The PDK used here is IHP SG13G2 with a modified .lib file: the timing, capacitance and power values were changed, while the .lef, .gds and wire RC files are unchanged. All results below are for the modified .lib, and differ from what the original PDK gives.

## src/rtl/sdram_usb_streamer.sv

```systemverilog
// rtl/sdram_usb_streamer.sv - drains SDRAM read-back FIFO samples into ping-pong EP1 IN packet banks
module sdram_usb_streamer #(
    parameter int PKT_BYTES = 64,
    parameter int TIMEOUT   = 4800
) (
    input  logic        clk,
    input  logic        rst,
    input  logic        enable,
    input  logic        flush,
    input  logic        fifo_empty,
    input  logic [15:0] fifo_rd_data,
    output logic        fifo_rd,
    output logic [3:0]  ram_we,
    output logic [4:0]  ram_addr,
    output logic [31:0] ram_wdata,
    output logic        pkt_valid,
    output logic        pkt_bank,
    output logic [6:0]  pkt_len,
    input  logic        pkt_ack,
    input  logic        bank_release,
    input  logic        bank_rel_id
);

    localparam int TW = $clog2(TIMEOUT + 1);

    typedef enum logic [1:0] {FILL, SETTLE, COMMIT, WAIT_BANK} state_t;

    state_t          state;
    logic            cur_bank;
    logic [1:0]      bank_busy;
    logic [6:0]      byte_cnt;
    logic [TW-1:0]   tcnt;

    logic            has_data;
    logic            tout_hit;
    logic            early_commit;
    logic            can_pop;
    logic            full_next;
    logic            next_bank_free;

    // A flush/timeout commit suppresses the pop in its own cycle so the packet length is final.
    always_comb begin
        has_data       = (byte_cnt != 7'd0);
        tout_hit       = has_data && (tcnt >= TW'(TIMEOUT - 1));
        early_commit   = has_data && (flush || tout_hit);
        can_pop        = !rst && (state == FILL) && enable && !fifo_empty &&
                         (byte_cnt < 7'(PKT_BYTES)) && !bank_busy[cur_bank] && !early_commit;
        fifo_rd        = can_pop;
        full_next      = ((byte_cnt + (can_pop ? 7'd2 : 7'd0)) == 7'(PKT_BYTES));
        next_bank_free = !bank_busy[~cur_bank] || (bank_release && (bank_rel_id == ~cur_bank));
    end

    always_ff @(posedge clk) begin
        if (rst) begin
            state     <= FILL;
            cur_bank  <= 1'b0;
            bank_busy <= 2'b00;
            byte_cnt  <= 7'd0;
            tcnt      <= '0;
            ram_we    <= 4'b0000;
            ram_addr  <= 5'd0;
            ram_wdata <= 32'd0;
            pkt_valid <= 1'b0;
            pkt_bank  <= 1'b0;
            pkt_len   <= 7'd0;
        end else begin
            ram_we <= 4'b0000;
            if (can_pop) begin
                ram_we    <= byte_cnt[1] ? 4'b1100 : 4'b0011;
                ram_addr  <= {cur_bank, byte_cnt[5:2]};
                ram_wdata <= {fifo_rd_data, fifo_rd_data};
                byte_cnt  <= byte_cnt + 7'd2;
            end

            // tcnt reads k in the k-th cycle after the first pop of a packet.
            if (state == FILL) begin
                if (can_pop && !has_data)
                    tcnt <= TW'(1);
                else if (has_data)
                    tcnt <= tcnt + TW'(1);
            end

            if (bank_release)
                bank_busy[bank_rel_id] <= 1'b0;

            case (state)
                FILL: begin
                    if (full_next || early_commit)
                        state <= SETTLE;
                end
                SETTLE: begin
                    pkt_valid <= 1'b1;
                    pkt_bank  <= cur_bank;
                    pkt_len   <= byte_cnt;
                    state     <= COMMIT;
                end
                COMMIT: begin
                    if (pkt_ack) begin
                        pkt_valid           <= 1'b0;
                        bank_busy[cur_bank] <= 1'b1;
                        cur_bank            <= ~cur_bank;
                        byte_cnt            <= 7'd0;
                        tcnt                <= '0;
                        state               <= next_bank_free ? FILL : WAIT_BANK;
                    end
                end
                WAIT_BANK: begin
                    if (bank_release && (bank_rel_id == cur_bank))
                        state <= FILL;
                end
                default: state <= FILL;
            endcase
        end
    end

endmodule

```

## config.mk

```make
export PLATFORM = ihp-sg13g2
export DESIGN_NAME = sdram_usb_streamer
export DESIGN_NICKNAME = d
export VERILOG_FILES = /design/src/rtl/sdram_usb_streamer.sv
export SDC_FILE = /design/constraint.sdc
export NUM_CORES = 1
export LEC_CHECK = 0
export BUFFER_PORTS_ARGS = -buffer_cell sg13g2_buf_2
export CAP_MARGIN = 20
export CORE_MARGIN = 22
export CORE_UTILIZATION = 54
export CTS_CLUSTER_SIZE = 7
export DETAILED_ROUTE_END_ITERATION = 12
export HOLD_SLACK_MARGIN = 0.12
export LIB_FILES = /design/modified/sg13g2_stdcell_typ_1p20V_25C.lib
export PLACE_DENSITY = 0.82
export REMOVE_ABC_BUFFERS = 1
export SETUP_SLACK_MARGIN = 0.02
export SLEW_MARGIN = 20
export SYNTH_ARGS = -nofsm -noshare
export SYNTH_HDL_FRONTEND = slang
export SYNTH_SLANG_ARGS = --single-unit
```

## constraint.sdc

```tcl
create_clock -name clk -period 1.71 [get_ports clk]
set_clock_uncertainty 0.1 [all_clocks]
set_input_delay 0.171 -clock clk [delete_from_list [all_inputs] [get_ports clk]]
set_output_delay 0.171 -clock clk [all_outputs]
set_load 0.005 [all_outputs]
```

## ihp-sg13g2_excerpts/config.mk

```make
# Some lines of ihp-sg13g2/config.mk
# A value set with ?= is a default, which the design's own settings replace.
export DONT_USE_CELLS += \
sg13g2_lgcp_1 \
sg13g2_sighold \
sg13g2_slgcp_1 \
sg13g2_dfrbp_2
export MIN_ROUTING_LAYER    ?= Metal2
export MAX_ROUTING_LAYER    ?= Metal5
```

## ihp-sg13g2_excerpts/tech.lef

```lef
# Some lines of ihp-sg13g2/lef/sg13g2_tech.lef
LAYER Metal1
  TYPE ROUTING ;
  DIRECTION HORIZONTAL ;
  PITCH 0.42 ;
  WIDTH 0.16 ;
END Metal1
LAYER Metal2
  TYPE ROUTING ;
  DIRECTION VERTICAL ;
  PITCH 0.48 ;
  WIDTH 0.20 ;
END Metal2
LAYER Metal3
  TYPE ROUTING ;
  DIRECTION HORIZONTAL ;
  PITCH 0.42 ;
  WIDTH 0.20 ;
END Metal3
LAYER Metal4
  TYPE ROUTING ;
  DIRECTION VERTICAL ;
  PITCH 0.48 ;
  WIDTH 0.20 ;
END Metal4
LAYER Metal5
  TYPE ROUTING ;
  DIRECTION HORIZONTAL ;
  PITCH 0.42 ;
  WIDTH 0.20 ;
END Metal5
# Some lines of ihp-sg13g2/lef/sg13g2_stdcell.lef
SITE CoreSite
  CLASS CORE ;
  SIZE 0.48 BY 3.78 ;
END CoreSite
```

## ihp-sg13g2_excerpts/setRC.tcl

```tcl
# Some lines of ihp-sg13g2/setRC.tcl
# kohm/um and pF/um, for estimates until the routed wires are extracted.
set_layer_rc -layer Metal2 -resistance 2.53519E-03 -capacitance 1.69121E-04
set_layer_rc -layer Metal3 -resistance 1.54329E-03 -capacitance 1.82832E-04
set_layer_rc -layer Metal4 -resistance 6.31424E-04 -capacitance 1.66454E-04
set_layer_rc -layer Metal5 -resistance 6.84051E-04 -capacitance 8.57431E-05
set_wire_rc -signal -resistance 2.07259E-03 -capacitance 1.73072E-04
set_wire_rc -clock -resistance 2.48603E-03 -capacitance 1.44812E-04
```

## ihp-sg13g2_excerpts/modified/cells.lib

```liberty
/* Modified .lib (not the original IHP SG13G2 values) */
/* An excerpt, not the whole library; the values are the modified ones that the flow read. Cells:
   for some kinds of gate, the type with the most total area after synthesis (run 1). It also covers
   part of the worst setup path after layout (run 1). Delay tables are given for some arcs of that
   path, cut to the rows and columns near its slews and loads. The other tables are samples, cut to
   their first index points. Everything else is left out. */
/* /design/modified/sg13g2_stdcell_typ_1p20V_25C.lib (modified) */
library (sg13g2_stdcell_typ_1p20V_25C) {
  delay_model : table_lookup;
  capacitive_load_unit (1,pf);
  leakage_power_unit : "1pW";
  time_unit : "1ns";
  voltage_unit : "1V";
  nom_voltage : 1.2;
  power_lut_template (POWER_7x7ds1) {
    variable_1 : input_transition_time;
    variable_2 : total_output_net_capacitance;
  }
  lu_table_template (TIMING_DELAY_7x7ds1) {
    variable_1 : input_net_transition;
    variable_2 : total_output_net_capacitance;
  }
  power_lut_template (passive_POWER_7x1ds1) {
    variable_1 : input_transition_time;
  }
  cell (sg13g2_a21oi_1) {
    area : 9.072;
    cell_leakage_power : 265.587;
    pin (Y) {
      direction : "output";
      function : "!((A1*A2)+B1)";
      timing () {
        related_pin : "A1";
        timing_sense : negative_unate;
        timing_type : combinational;
        cell_rise (TIMING_DELAY_7x7ds1) {
          index_1 ("0.0186, 0.0966");
          index_2 ("0.001, 0.0234");
          values ( \
            "0.0337753, 0.128666", \
            "0.0523064, 0.152037" \
          );
        }
      }
      internal_power () {
        related_pin : "B1";
        rise_power (POWER_7x7ds1) {
          index_1 ("0.0186, 0.0966, 0.174");
          index_2 ("0.001, 0.0234, 0.039");
          values ( \
            "0.0015213, 0.00182483, 0.00179683", \
            "0.00148097, 0.00165601, 0.00168859", \
            "0.00158544, 0.00160408, 0.00164444" \
          );
        }
      }
    }
    pin (A1) {
      direction : "input";
      capacitance : 0.00310434;
    }
    pin (A2) {
      direction : "input";
      capacitance : 0.00314097;
    }
    pin (B1) {
      direction : "input";
      capacitance : 0.00296464;
    }
  }
  cell (sg13g2_and4_1) {
    area : 14.5152;
    cell_leakage_power : 195.963;
    pin (X) {
      direction : "output";
      function : "(A*B*C*D)";
      timing () {
        related_pin : "A";
        timing_sense : positive_unate;
        timing_type : combinational;
        cell_rise (TIMING_DELAY_7x7ds1) {
          index_1 ("0.0186, 0.0966");
          index_2 ("0.001, 0.0234");
          values ( \
            "0.0955777, 0.165186", \
            "0.120842, 0.191027" \
          );
        }
      }
    }
    pin (A) {
      direction : "input";
      capacitance : 0.00236977;
    }
    pin (B) {
      direction : "input";
      capacitance : 0.00249579;
    }
    pin (C) {
      direction : "input";
      capacitance : 0.00249119;
    }
    pin (D) {
      direction : "input";
      capacitance : 0.00249915;
    }
  }
  cell (sg13g2_buf_1) {
    area : 7.2576;
    cell_leakage_power : 142.309;
    pin (X) {
      direction : "output";
      function : "A";
    }
    pin (A) {
      direction : "input";
      capacitance : 0.0028066;
    }
  }
  cell (sg13g2_buf_2) {
    area : 9.072;
    pin (X) {
      direction : "output";
      function : "A";
      timing () {
        related_pin : "A";
        timing_sense : positive_unate;
        timing_type : combinational;
        cell_rise (TIMING_DELAY_7x7ds1) {
          index_1 ("0.0186, 0.0966, 0.174");
          index_2 ("0.001, 0.0468, 0.078");
          values ( \
            "0.068964, 0.155228, 0.209059", \
            "0.115015, 0.202609, 0.256381", \
            "0.144812, 0.234228, 0.288082" \
          );
        }
        cell_fall (TIMING_DELAY_7x7ds1) {
          index_1 ("0.0186, 0.0966");
          index_2 ("0.001, 0.0468, 0.078");
          values ( \
            "0.0750887, 0.150759, 0.193978", \
            "0.119714, 0.196983, 0.240308" \
          );
        }
      }
    }
    pin (A) {
      direction : "input";
      capacitance : 0.00324788;
    }
  }
  cell (sg13g2_dfrbpq_1) {
    area : 48.9888;
    cell_leakage_power : 1209.92;
    pin (Q) {
      direction : "output";
      function : "IQ";
      timing () {
        related_pin : "CLK";
        timing_sense : non_unate;
        timing_type : rising_edge;
        cell_rise (TIMING_DELAY_7x7ds1) {
          index_1 ("0.0186, 0.0966");
          index_2 ("0.001, 0.0234, 0.039");
          values ( \
            "0.189138, 0.268083, 0.320495", \
            "0.234598, 0.314239, 0.366792" \
          );
        }
      }
    }
    pin (CLK) {
      direction : "input";
      capacitance : 0.00362828;
      internal_power () {
        rise_power (passive_POWER_7x1ds1) {
          index_1 ("0.0186, 0.0966, 0.174");
          values ( \
            "0.0079537, 0.00767556, 0.00769457" \
          );
        }
      }
    }
    pin (D) {
      direction : "input";
      capacitance : 0.0018597;
    }
    pin (RESET_B) {
      direction : "input";
      capacitance : 0.00666352;
    }
    ff (IQ,IQN) {
      clear : "RESET_B'";
      clocked_on : "CLK";
      next_state : "D";
    }
  }
  cell (sg13g2_dlygate4sd3_1) {
    area : 16.3296;
    pin (X) {
      direction : "output";
      function : "A";
      timing () {
        related_pin : "A";
        timing_sense : positive_unate;
        timing_type : combinational;
        cell_fall (TIMING_DELAY_7x7ds1) {
          index_1 ("0.0186, 0.0966");
          index_2 ("0.001, 0.0234");
          values ( \
            "0.441484, 0.537574", \
            "0.494552, 0.590613" \
          );
        }
      }
    }
    pin (A) {
      direction : "input";
      capacitance : 0.00186217;
    }
  }
  cell (sg13g2_inv_1) {
    area : 5.4432;
    cell_leakage_power : 153.728;
    pin (Y) {
      direction : "output";
      function : "!(A)";
      timing () {
        related_pin : "A";
        timing_sense : negative_unate;
        timing_type : combinational;
        cell_rise (TIMING_DELAY_7x7ds1) {
          index_1 ("0.0186, 0.0966, 0.174");
          index_2 ("0.001, 0.0234, 0.039");
          values ( \
            "0.0133671, 0.055183, 0.0832891", \
            "0.0258917, 0.0827964, 0.112022", \
            "0.0321485, 0.10467, 0.137304" \
          );
        }
      }
    }
    pin (A) {
      direction : "input";
      capacitance : 0.00255203;
    }
  }
  cell (sg13g2_mux2_1) {
    area : 18.144;
    cell_leakage_power : 522.239;
    pin (X) {
      direction : "output";
      function : "(!S*A0)+(S*A1)";
      timing () {
        related_pin : "A0";
        timing_sense : positive_unate;
        timing_type : combinational;
        cell_rise (TIMING_DELAY_7x7ds1) {
          index_1 ("0.0186, 0.0966, 0.174");
          index_2 ("0.001, 0.0234, 0.039");
          values ( \
            "0.0528785, 0.100146, 0.129856", \
            "0.0766482, 0.124138, 0.153913", \
            "0.0928234, 0.140911, 0.170782" \
          );
        }
      }
      internal_power () {
        related_pin : "S";
        rise_power (POWER_7x7ds1) {
          index_1 ("0.0186, 0.0966, 0.174");
          index_2 ("0.001, 0.0234");
          values ( \
            "0.00907677, 0.00945737", \
            "0.00898543, 0.00934673", \
            "0.00895423, 0.00924473" \
          );
        }
      }
    }
    pin (A0) {
      direction : "input";
      capacitance : 0.00278055;
    }
    pin (A1) {
      direction : "input";
      capacitance : 0.00288461;
    }
    pin (S) {
      direction : "input";
      capacitance : 0.00505031;
    }
  }
  cell (sg13g2_nand3_1) {
    area : 9.072;
    cell_leakage_power : 115.956;
    pin (Y) {
      direction : "output";
      function : "!(A*B*C)";
      timing () {
        related_pin : "B";
        timing_sense : negative_unate;
        timing_type : combinational;
        cell_fall (TIMING_DELAY_7x7ds1) {
          index_1 ("0.0966, 0.174");
          index_2 ("0.0234, 0.039");
          values ( \
            "0.142762, 0.202582", \
            "0.162951, 0.223816" \
          );
        }
      }
    }
    pin (A) {
      direction : "input";
      capacitance : 0.00365731;
    }
    pin (B) {
      direction : "input";
      capacitance : 0.00382205;
    }
    pin (C) {
      direction : "input";
      capacitance : 0.00378355;
    }
  }
  cell (sg13g2_nor2_1) {
    area : 7.2576;
    cell_leakage_power : 208.138;
    pin (Y) {
      direction : "output";
      function : "!(A+B)";
    }
    pin (A) {
      direction : "input";
      capacitance : 0.00374004;
    }
    pin (B) {
      direction : "input";
      capacitance : 0.00359044;
    }
  }
  cell (sg13g2_nor2_2) {
    area : 10.8864;
    pin (Y) {
      direction : "output";
      function : "!(A+B)";
      timing () {
        related_pin : "A";
        timing_sense : negative_unate;
        timing_type : combinational;
        cell_rise (TIMING_DELAY_7x7ds1) {
          index_1 ("0.0186, 0.0966, 0.174");
          index_2 ("0.0234, 0.039");
          values ( \
            "0.072218, 0.103061", \
            "0.0930906, 0.124475", \
            "0.109296, 0.142511" \
          );
        }
      }
    }
    pin (A) {
      direction : "input";
      capacitance : 0.00713808;
    }
    pin (B) {
      direction : "input";
      capacitance : 0.00689331;
    }
  }
  cell (sg13g2_nor4_2) {
    area : 21.7728;
    pin (Y) {
      direction : "output";
      function : "!(A+B+C+D)";
      timing () {
        related_pin : "B";
        timing_sense : negative_unate;
        timing_type : combinational;
        cell_rise (TIMING_DELAY_7x7ds1) {
          index_1 ("0.0186, 0.0966");
          index_2 ("0.001, 0.0468");
          values ( \
            "0.0723534, 0.259222", \
            "0.089605, 0.277377" \
          );
        }
      }
    }
    pin (A) {
      direction : "input";
      capacitance : 0.00708342;
    }
    pin (B) {
      direction : "input";
      capacitance : 0.00703211;
    }
    pin (C) {
      direction : "input";
      capacitance : 0.00697663;
    }
    pin (D) {
      direction : "input";
      capacitance : 0.00680678;
    }
  }
  cell (sg13g2_o21ai_1) {
    area : 9.072;
    cell_leakage_power : 267.21;
    pin (Y) {
      direction : "output";
      function : "!((A1+A2)*B1)";
      timing () {
        related_pin : "A1";
        timing_sense : negative_unate;
        timing_type : combinational;
        cell_rise (TIMING_DELAY_7x7ds1) {
          index_1 ("0.0186, 0.0966, 0.174");
          index_2 ("0.001, 0.0234");
          values ( \
            "0.062831, 0.210209", \
            "0.0896274, 0.24067", \
            "0.107051, 0.266739" \
          );
        }
      }
    }
    pin (A1) {
      direction : "input";
      capacitance : 0.00364127;
    }
    pin (A2) {
      direction : "input";
      capacitance : 0.00360785;
    }
    pin (B1) {
      direction : "input";
      capacitance : 0.0034664;
    }
  }
  cell (sg13g2_or3_1) {
    area : 12.7008;
    cell_leakage_power : 168.254;
    pin (X) {
      direction : "output";
      function : "(A+B+C)";
      timing () {
        related_pin : "A";
        timing_sense : positive_unate;
        timing_type : combinational;
        cell_rise (TIMING_DELAY_7x7ds1) {
          index_1 ("0.0186, 0.0966, 0.174");
          index_2 ("0.001, 0.0234");
          values ( \
            "0.050354, 0.103114", \
            "0.0822448, 0.135312", \
            "0.103926, 0.157845" \
          );
        }
      }
    }
    pin (A) {
      direction : "input";
      capacitance : 0.00264611;
    }
    pin (B) {
      direction : "input";
      capacitance : 0.00257818;
    }
    pin (C) {
      direction : "input";
      capacitance : 0.00245114;
    }
  }
  cell (sg13g2_tiehi) {
    area : 7.2576;
    cell_leakage_power : 95.8091;
    pin (L_HI) {
      direction : "output";
      function : "1";
    }
  }
  cell (sg13g2_xor2_1) {
    area : 14.5152;
    cell_leakage_power : 223.629;
    pin (X) {
      direction : "output";
      function : "(A^B)";
      timing () {
        related_pin : "A";
        timing_sense : non_unate;
        timing_type : combinational;
        cell_rise (TIMING_DELAY_7x7ds1) {
          index_1 ("0.0186, 0.0966");
          index_2 ("0.001, 0.0234");
          values ( \
            "0.0481555, 0.156347", \
            "0.0716185, 0.183489" \
          );
        }
      }
    }
    pin (A) {
      direction : "input";
      capacitance : 0.00517074;
    }
    pin (B) {
      direction : "input";
      capacitance : 0.00462205;
    }
  }
}
```

(results with the modified .lib)
-- Use of the excerpt's cells after synthesis (run 1)
- cells by type (cell ; number ; area of all instances (um^2)):
    dfrbpq_1 ; 55 ; 2694.4
    mux2_1 ; 16 ; 290.3
    a21oi_1 ; 20 ; 181.4
    nand3_1 ; 19 ; 172.4
    buf_1 ; 23 ; 166.9
    nor2_1 ; 23 ; 166.9
    o21ai_1 ; 18 ; 163.3
    xor2_1 ; 9 ; 130.6
    and4_1 ; 5 ; 72.6
    inv_1 ; 9 ; 49.0
    nor4_2 ; 2 ; 43.5
    or3_1 ; 3 ; 38.1
    buf_2 ; 4 ; 36.3
    nor2_2 ; 1 ; 10.9
    tiehi ; 1 ; 7.3
    types not in the excerpt (19) ; 86 ; 903.5
    all cells ; 294 ; 5127.4

-- Cell delays on the worst setup path of the routed design (run 1)
Extracted parasitics: loads include the wires, and delays are computed at the effective capacitance, not at the whole load.
- path type: in2out
- arrival at the input port: 0.1710 ns
- arcs (cell ; arc ; transitions ; input wire delay (ns) ; input transition (ns) ; fanout ; output load (pF) ; arc delay (ns) ; arrival at the output (ns)):
    dlygate4sd3_1 ; A->X ; fall->fall ; 0.0002 ; 0.0003 ; 1 ; 0.0115 ; 0.4740 ; 0.6451
    buf_2 ; A->X ; fall->fall ; 0.0002 ; 0.0765 ; 6 ; 0.0376 ; 0.1691 ; 0.8144
    nor4_2 ; B->Y ; fall->rise ; 0.0010 ; 0.0867 ; 3 ; 0.0147 ; 0.1434 ; 0.9588
    nand3_1 ; B->Y ; rise->fall ; 0.0002 ; 0.1213 ; 4 ; 0.0244 ; 0.1530 ; 1.1120
    nor2_2 ; A->Y ; fall->rise ; 0.0003 ; 0.1528 ; 5 ; 0.0261 ; 0.1104 ; 1.2226
    buf_2 ; A->X ; rise->rise ; 0.0004 ; 0.0890 ; 1 ; 0.0099 ; 0.1275 ; 1.3505
- arrival: 1.3507 ns
- data required time: 1.4390 ns
- slack: 0.0883 ns

(results with the modified .lib)
==> impl_metrics.env, run 1 <==
export IMPL_status="finished clean"
export IMPL_final_cells=446
export IMPL_ant_nets=0
export IMPL_ir_drop_uv=2580
export IMPL_fmax_mhz=617
export IMPL_grt_setup_unrepaired="no"
export IMPL_fin_crit_sh=0.948
export IMPL_layout_drive_gt1_share=0.204
export IMPL_h_tree_depth=3
export IMPL_hold_viol=0
export IMPL_tns_ps=0
export IMPL_die_w_um=141
export IMPL_synth_flop_cell="dfrbpq_1"
export IMPL_start_util=0.560
export IMPL_synth_xor_area_frac=0.0396
export IMPL_gp_congestion=0.514
export IMPL_grt_max_degree=9
export IMPL_setup_viol=0
export IMPL_synthTopCellsByArea="dfrbpq_1, mux2_1, a21oi_1"
export IMPL_yosys_area_top_type="dfrbpq_1"
export IMPL_hold_class="reg -> reg"
export IMPL_grt_ovfl_total=0
export IMPL_synthMuxAreaShare=0.0566
export IMPL_dp_hpwl_mm=8.18
export IMPL_fin_hold_ws_ps=230
export IMPL_synthSimpleGateAreaFrac=0.219
export IMPL_ys_seq_area_frac=0.525
export IMPL_critPathArrivalTime_ps=1350
export IMPL_grt_first_pass_wirelength_mm=16.5
export IMPL_yosysUniqueCellTypes=34
export IMPL_synth_comb_area_leader="simple AND/OR/NAND/NOR gates"
export IMPL_drv_fanout=0
export IMPL_portBuffers=73
export IMPL_numCtsBuffers=9
export IMPL_syn2layout_area_growth_pct=28.7
export IMPL_synth_top_area_frac=0.525
export IMPL_wire_per_inst_um=24.8
export IMPL_synth_compound_area_frac=0.0902
export IMPL_yosysMostFrequentCell="dfrbpq_1"
export IMPL_drt_initial_drc_count=130
export IMPL_maxSlewHeadroom=0.881
export IMPL_period_needed_ps=1620
export IMPL_start_kind="primary input"
export IMPL_die_area_um2=20000
export IMPL_tapCellCount=0
export IMPL_cp_data_required_time_ps=1440
export IMPL_drc=0
export IMPL_critPathMaxFanout=6
export IMPL_ys_warn_count=1
export IMPL_finalWirelength_mm=11.1
export IMPL_final_core_util=0.720
export IMPL_coreArea_um2=9160
export IMPL_powerDensity_nw_per_um2=309
export IMPL_insertion_delay_ps=310
export IMPL_place_area_um2=6030
export IMPL_drv_cap=0
export IMPL_syn_inst=294
export IMPL_cts_tree="built"
export IMPL_vias_per_cell=5.49
export IMPL_cts_root_buf="buf_4"
export IMPL_num_vias=2449
export IMPL_cellLeakagePower_nw=341
export IMPL_antenna_found_initial=0
export IMPL_wl_metal2_mm=6.56
export IMPL_worst_pin_slew_ps=297
export IMPL_insertedDiodeCount=0
export IMPL_ios=75
export IMPL_crit_type="in -> out"
export IMPL_grt_pass1_vias=2497
export IMPL_grt_use_total=0.0751
export IMPL_cts_sinks=55
export IMPL_syn_area_um2=5130
export IMPL_place_inst=408
export IMPL_netlist_top_cells_count="dfrbpq_1, buf_1, nand2_1, nor2_1, a21oi_1"
export IMPL_drv_slew=0
export IMPL_wl_metal3_mm=4.17
export IMPL_cts_buffer_depth=2
export IMPL_first_pass_iters=4
export IMPL_path_clk_slew_ps=70
export IMPL_die_h_um=141
export IMPL_end_kind="output pin"
export IMPL_yosys_register_bits=55
export IMPL_avgSynthCellArea_um2=17.4
export IMPL_num_rows=25
export IMPL_wl_metal4_um=315
export IMPL_stdcell_area_um2=6600
export IMPL_finish_net_count=471
[what timing repair did]
item / 4_1_cts / 5_1_grt
endpoints found under the hold margin: 34 / 0
hold buffers: 25 / 0
setup buffers: 0 / 3
setup endpoints to repair: 0 / 1
resized for setup: 0 / 1
[power breakdown]
part           switching, mW  internal [mW]  total (mW)
Sequential            0.0311           1.29        1.32
Clock                  0.308          0.134       0.442
Combinational          0.169          0.105       0.275
[logic make-up (layout without fill, tap and decap cells)]
| logic type | count (synthesis) | in the layout |
|---|---|---|
| other | 2 | 56 |
| DFF | 55 | 55 |
| and+or+nand+nor | 120 | 120 |
| xor gates and xnor gates | 14 | 14 |
| buffers and inverters | 40 | 138 |
| muxes | 16 | 16 |
| AOI/OAI and AO/OA | 47 | 47 |
[through the flow]
step	worst slack (ps)	total power, mW
floorplan	279	1.48
global placement	280	1.58
detailed placement	240	1.59
CTS	50.4	2.04
global route	34.2	2.12
finish	88.3	2.04
[flip-flops by register name (all words and copies together), names as in the netlist]
signal	count
bank_busy	2
ram_we	2
cur_bank	1
ram_addr	5
state	2
pkt_len	6
byte_cnt	6
pkt_bank	1
ram_wdata	16
tcnt	13
pkt_valid	1
[final cells by class]
class | count | area [µm²]
sequential | 55 | 2700
multi-input combinational | 197 | 2080
tie | 56 | 406
fill | 420 | 2560
clock buffer | 10 | 140
timing repair buffer | 119 | 1230
inverter | 9 | 49.0
[cells in the final DEF (no fill, tap or decap), drive strengths merged, types with 8 or more instances in the layout]
cell         instances
a21oi               20
buf                104
dfrbpq              55
dlygate4sd3         25
inv                  9
mux2                16
nand2               23
nand3               19
nand4                8
nor2                24
nor2b               15
o21ai               18
tiehi               55
xor2                 9
[path summary, 6_finish.rpt]
path / from / slack [ps] / depth (start not counted) / to
min reg2reg: pkt_len[2]$_SDFFE_PP0P_ / 230 / 2 / pkt_len[2]$_SDFFE_PP0P_
min: pkt_len[2]$_SDFFE_PP0P_ / 230 / 2 / pkt_len[2]$_SDFFE_PP0P_
max: rst / 90 / 6 / fifo_rd
max reg2reg: cur_bank$_SDFFE_PP0P_ / 120 / 7 / ram_wdata[15]$_SDFFE_PP0P_
[per-layer routing]
layer | track usage | vias up | share of wire
Metal1 | - | 1286 | -
Metal2 | 0.209 | 1108 | 0.59
Metal3 | 0.104 | 53 | 0.38
Metal4 | 0 | 2 | 0.028
Metal5 | 0 | - | 0.0025
[critical path, cell delays in order]
cell and delay [ps]:
dlygate4sd3_1 470, buf_2 170, nor4_2 140, nand3_1 150, nor2_2 110, buf_2 130
Power figures use the tool's default switching activity.
==> inputs of run 2 (changes only) <==
--- a/config.mk
+++ b/config.mk
@@ -7,15 +7,18 @@
 export LEC_CHECK = 0
 export BUFFER_PORTS_ARGS = -buffer_cell sg13g2_buf_2
 export CAP_MARGIN = 20
+export CELL_PAD_IN_SITES_DETAIL_PLACEMENT = 1
+export CELL_PAD_IN_SITES_GLOBAL_PLACEMENT = 2
 export CORE_MARGIN = 22
-export CORE_UTILIZATION = 54
+export CORE_UTILIZATION = 38
 export CTS_CLUSTER_SIZE = 7
 export DETAILED_ROUTE_END_ITERATION = 12
 export HOLD_SLACK_MARGIN = 0.12
 export LIB_FILES = /design/modified/sg13g2_stdcell_typ_1p20V_25C.lib
-export PLACE_DENSITY = 0.82
+export PLACE_DENSITY = 0.86
 export REMOVE_ABC_BUFFERS = 1
 export SETUP_SLACK_MARGIN = 0.02
+export SKIP_LAST_GASP = 1
 export SLEW_MARGIN = 20
 export SYNTH_ARGS = -nofsm -noshare
 export SYNTH_HDL_FRONTEND = slang
==> constraint.sdc (replaced) <==
create_clock -name clk -period 1.9 [get_ports clk]
set_clock_uncertainty 0.1 [all_clocks]
set_input_delay 0.19 -clock clk [delete_from_list [all_inputs] [get_ports clk]]
set_output_delay 0.19 -clock clk [all_outputs]
set_load 0.005 [all_outputs]
(results with the modified .lib)
==> run 2 against run 1 <==
Critical path depth up 2; non-clock buffer count is 4 lower; sequential power fell by 9.8%; critical path type is now in -> reg; largest power group unchanged.
==> impl_metrics.env, run 2 (synthesis gave the netlist of run 1 again) <==
export IMPL_num_rows=30
export IMPL_die_w_um=160
export IMPL_cts_sinks=55
export IMPL_ios=75
export IMPL_fin_hold_ws_ps=184
export IMPL_layout_common_cells="buf_2, tiehi, dfrbpq_1"
export IMPL_portBuffers=73
export IMPL_insertion_delay_ps=320
export IMPL_tapCellCount=0
export IMPL_grt_first_pass_wirelength_mm=17.2
export IMPL_wire_per_inst_um=24.9
export IMPL_grt_use_total=0.0590
export IMPL_worst_path_stages=8
export IMPL_crit_family="buffers and inverters"
export IMPL_cp_data_required_time_ps=1980
export IMPL_finalWirelength_mm=11.0
export IMPL_cts_tree="built"
export IMPL_metal2_usage=0.146
export IMPL_layout_commonest_cell="buf_2"
export IMPL_wl_metal2_mm=5.91
export IMPL_drv_fanout=0
export IMPL_start_kind="primary input"
export IMPL_grt_ovfl_total=0
export IMPL_h_tree_depth=3
export IMPL_path_clk_slew_ps=70
export IMPL_maxSlewHeadroom=0.874
export IMPL_worst_pin_slew_ps=316
export IMPL_critPathArrivalTime_ps=1910
export IMPL_ir_drop_uv=3060
export IMPL_metal3_usage=0.0957
export IMPL_r2r_cells=6
export IMPL_insertedDiodeCount=0
export IMPL_final_core_util=0.504
export IMPL_ant_nets=0
export IMPL_drt_initial_drc_count=70
export IMPL_tns_ps=0
export IMPL_die_area_um2=25700
export IMPL_cpPeakStageDelay_ps=460
export IMPL_path_cells="dlygate4sd3_1, buf_2, nand2b_1, nor4_2, nand3_1, nor2_2, mux2_1, dlygate4sd3_1"
export IMPL_largest_register="ram_wdata"
export IMPL_wl_metal3_mm=5.02
export IMPL_vias_per_cell=5.26
export IMPL_hold_viol=0
export IMPL_layout_drive_gt1_share=0.204
export IMPL_hold_class="in -> reg"
export IMPL_place_ws_ps=289
export IMPL_cts_setup_buffers=0
export IMPL_antenna_found_initial=0
export IMPL_fin_crit_sh=0.958
export IMPL_final_cells=442
export IMPL_status="finished clean"
export IMPL_gp_congestion=0.560
export IMPL_coreArea_um2=13100
export IMPL_cts_buffer_depth=2
export IMPL_grt_setup_unrepaired="no"
export IMPL_num_vias=2326
export IMPL_metal4_usage=0
export IMPL_cp_num_buf_inv=3
export IMPL_wl_metal4_um=76
export IMPL_cts_root_buf="buf_4"
export IMPL_critPathMaxFanout=8
export IMPL_drv_slew=0
export IMPL_numCtsBuffers=9
export IMPL_grt_busiest_layer="Metal2"
export IMPL_period_needed_ps=1820
export IMPL_dp_hpwl_mm=8.36
export IMPL_syn2layout_area_growth_pct=29.0
export IMPL_end_kind="flip-flop"
export IMPL_layout_setup_ws_ps=79.9
export IMPL_drc=0
export IMPL_largest_register_ffs=16
export IMPL_drv_cap=0
export IMPL_place_inst=403
export IMPL_setup_viol=0
export IMPL_holdPathStages=5
export IMPL_crit_type="in -> reg"
export IMPL_powerDensity_nw_per_um2=277
export IMPL_grt_max_degree=9
export IMPL_start_util=0.391
export IMPL_crit_top_cell="dlygate4sd3_1"
export IMPL_largestRegisters="ram_wdata: 16 flops, tcnt: 13 flops"
export IMPL_finish_net_count=467
export IMPL_grt_pass1_vias=2558
export IMPL_die_h_um=160
export IMPL_slowest_stage="dlygate4sd3_1"
export IMPL_fmax_mhz=549
export IMPL_first_pass_iters=4
export IMPL_cellLeakagePower_nw=670
run 2: cell types whose count changed in the layout (fill, tap and decap cells not counted), sizes merged:
cell / delta
dlygate4sd3: +5
buf: -9
run 2: final cells by class:
class | count | area [µm²]
inverter | 9 | 49.0
multi-input combinational | 197 | 2080
timing repair buffer | 115 | 1240
sequential | 55 | 2700
tie | 56 | 406
fill | 910 | 6500
clock buffer | 10 | 140
run 2: metrics by stage:
stage | power [mW] | instance area, µm²
after floorplan | 1.33 | 5230
after global placement | 1.43 | 5990
after detailed placement | 1.43 | 5990
after CTS | 1.86 | 6640
after global routing | 1.93 | 6610
final | 1.83 | 6610
run 2: power by group:
part           internal [mW]  total [mW]  switching, mW
logic                 0.0970       0.244          0.147
clock network          0.120       0.400          0.279
registers               1.16        1.19         0.0288
run 2: path summary, 6_finish.rpt:
path / start / end / slack, ps
worst max-delay path: fifo_empty / ram_wdata[28]$_SDFFE_PP0P_ / 80
worst min-delay path: rst / byte_cnt[4]$_SDFF_PP0_ / 180
worst max register to register: cur_bank$_SDFFE_PP0P_ / ram_wdata[28]$_SDFFE_PP0P_ / 140
worst min register to register: pkt_len[2]$_SDFFE_PP0P_ / pkt_len[2]$_SDFFE_PP0P_ / 230
run 2: routing by layer:
metal / vias up / share of wire
Metal1: 1279 / -
Metal2: 1031 / 0.54
Metal3: 16 / 0.46
Metal4: 0 / 0.0069
Metal5: - / 0
run 2: what timing repair did:
item,4_1_cts,5_1_grt
gates resized for setup,0,1
hold endpoints to repair,27,0
setup endpoints to repair,0,6
hold buffers,31,0
run 2: worst reg2reg max path: cells and delay by family, from the launching register on:
family / cells / stage delay, ps
flip-flops: 1 / 300
multiplexers: 2 / 270
buffers and inverters: 1 / 460
AND/OR/NAND/NOR: 3 / 520
==> inputs of run 3 (changes only) <==
--- a/config.mk
+++ b/config.mk
@@ -15,6 +15,7 @@
 export DETAILED_ROUTE_END_ITERATION = 12
 export HOLD_SLACK_MARGIN = 0.12
 export LIB_FILES = /design/modified/sg13g2_stdcell_typ_1p20V_25C.lib
+export MAX_ROUTING_LAYER = Metal4
 export PLACE_DENSITY = 0.86
 export REMOVE_ABC_BUFFERS = 1
 export SETUP_SLACK_MARGIN = 0.02
(results with the modified .lib)
==> run 3 against run 2 <==
Combinational power is essentially flat; fmax shrank 0.49%; via count shrank 0.21%; design area is the same; worst setup slack lost 8.9 ps; register-to-register slack is essentially flat; critical path type unchanged.
==> impl_metrics.env, run 3 (synthesis gave the netlist of run 1 again) <==
export IMPL_slowest_stage="dlygate4sd3_1"
export IMPL_critPathMaxFanout=8
export IMPL_drv_fanout=0
export IMPL_tns_ps=0
export IMPL_crit_family="buffers and inverters"
export IMPL_grt_first_pass_wirelength_mm=17.2
export IMPL_cellLeakagePower_nw=670
export IMPL_insertedDiodeCount=0
export IMPL_die_w_um=160
export IMPL_coreArea_um2=13100
export IMPL_portBuffers=73
export IMPL_cp_num_buf_inv=3
export IMPL_layout_commonest_cell="buf_2"
export IMPL_num_rows=30
export IMPL_crit_type="in -> reg"
export IMPL_cpPeakStageDelay_ps=460
export IMPL_powerDensity_nw_per_um2=278
export IMPL_antenna_found_initial=0
export IMPL_ios=75
export IMPL_insertion_delay_ps=320
export IMPL_hold_class="in -> reg"
export IMPL_nFillCells=910
export IMPL_num_vias=2321
export IMPL_period_needed_ps=1830
export IMPL_crit_top_cell="dlygate4sd3_1"
export IMPL_finish_net_count=467
export IMPL_path_clk_slew_ps=70
export IMPL_drt_initial_drc_count=58
export IMPL_die_area_um2=25700
export IMPL_p_seq_frac=0.648
export IMPL_finalWirelength_mm=11.0
export IMPL_dp_hpwl_mm=8.36
export IMPL_cp_data_required_time_ps=1990
export IMPL_largest_register="ram_wdata"
export IMPL_maxSlewHeadroom=0.873
export IMPL_gp_congestion=0.698
export IMPL_start_util=0.391
export IMPL_status="finished clean"
export IMPL_numCtsBuffers=9
export IMPL_syn2layout_area_growth_pct=29.0
export IMPL_path_cells="dlygate4sd3_1, buf_2, nand2b_1, nor4_2, nand3_1, nor2_2, mux2_1, dlygate4sd3_1"
export IMPL_drv_slew=0
export IMPL_grt_use_total=0.0821
export IMPL_critPathArrivalTime_ps=1920
export IMPL_comb_power_share=0.133
export IMPL_wire_per_inst_um=24.8
export IMPL_fin_crit_sh=0.963
export IMPL_switching_share=0.249
export IMPL_cts_setup_buffers=0
export IMPL_grt_setup_unrepaired="no"
export IMPL_die_h_um=160
export IMPL_worst_pin_slew_ps=317
export IMPL_internal_power_mw=1.38
export IMPL_grt_ovfl_total=0
export IMPL_layout_drive_gt1_share=0.204
export IMPL_layout_common_cells="buf_2, tiehi, dfrbpq_1"
export IMPL_drc=0
export IMPL_ant_nets=0
export IMPL_power_share_clock=0.219
export IMPL_start_kind="primary input"
export IMPL_power_switching_uw=457
export IMPL_largestRegisters="ram_wdata: 16 flops, tcnt: 13 flops"
export IMPL_grt_pass1_vias=2566
export IMPL_cts_buffer_depth=2
export IMPL_setup_viol=0
export IMPL_ir_drop_uv=3080
export IMPL_end_kind="flip-flop"
export IMPL_cts_root_buf="buf_4"
export IMPL_tapCellCount=0
export IMPL_cts_sinks=55
export IMPL_layout_setup_ws_ps=71.0
export IMPL_place_ws_ps=289
export IMPL_grt_max_degree=9
export IMPL_largest_register_ffs=16
export IMPL_fmax_mhz=547
export IMPL_first_pass_iters=4
export IMPL_cts_tree="built"
export IMPL_vias_per_cell=5.25
export IMPL_hold_viol=0
export IMPL_drv_cap=0
export IMPL_h_tree_depth=3
-- run 3: cell counts in the layout (fill, tap and decap cells not counted) --
No cell type changed its count.
-- run 3: per-layer routing --
| layer | track usage | vias to the layer above | wire [µm] |
|---|---|---|---|
| Metal1 | - | 1277 | - |
| Metal2 | 0.147 | 1030 | 5910 |
| Metal3 | 0.0952 | 14 | 5000 |
| Metal4 | 0 | 0 | 73 |
| Metal5 | - | - | 0 |
-- run 3: power groups by stage --
stage	Sequential [mW]	Combinational, mW	Clock [mW]
6_report	1.19	0.245	0.401
5_1_grt	1.19	0.273	0.463
4_1_cts	1.19	0.249	0.425
3_5_place_dp	1.21	0.219	0
3_3_place_gp	1.21	0.217	0
2_1_floorplan	1.21	0.118	0
-- run 3: repair_timing --
| item | CTS | global route |
|---|---|---|
| endpoints found under the setup margin | 0 | 6 |
| hold endpoints to repair | 27 | 0 |
| gates resized for setup | 0 | 1 |
| hold buffers | 31 | 0 |
-- run 3: path summary, 6_finish.rpt --
check / start / end / cells past startpoint / slack [ps]
max: fifo_empty / ram_wdata[28]$_SDFFE_PP0P_ / 8 / 70
min: rst / byte_cnt[4]$_SDFF_PP0_ / 5 / 180
max reg2reg: cur_bank$_SDFFE_PP0P_ / ram_wdata[28]$_SDFFE_PP0P_ / 6 / 130
min reg2reg: pkt_len[2]$_SDFFE_PP0P_ / pkt_len[2]$_SDFFE_PP0P_ / 2 / 230
-- run 3: area by class of cell --
class	instances	area [µm²]	area share
Clock buffer	10	140	0.0211
Inverter	9	49.0	0.00741
Multi-Input combinational cell	197	2080	0.315
Sequential cell	55	2700	0.408
Tie cell	56	406	0.0615
Timing Repair Buffer	115	1240	0.188
-- run 3: stage by stage --
stage	total power [mW]	util	hold slack (ps)	instance area [µm²]	std cells
finish	1.84	0.504	178	6610	442
global route	1.93	0.504	188	6610	442
CTS	1.86	0.506	178	6640	444
detailed placement	1.43	0.457	210	5990	403
global placement	1.43	0.457	204	5990	403
floorplan	1.33	-	145	5230	317
-- run 3: worst register-to-register path, stage delays in order (launching register included) --
cell           delay, ps
dfrbpq_2             300
mux2_1               130
nor4_2               210
nand3_1              160
nor2_2               160
mux2_1               140
dlygate4sd3_1        460
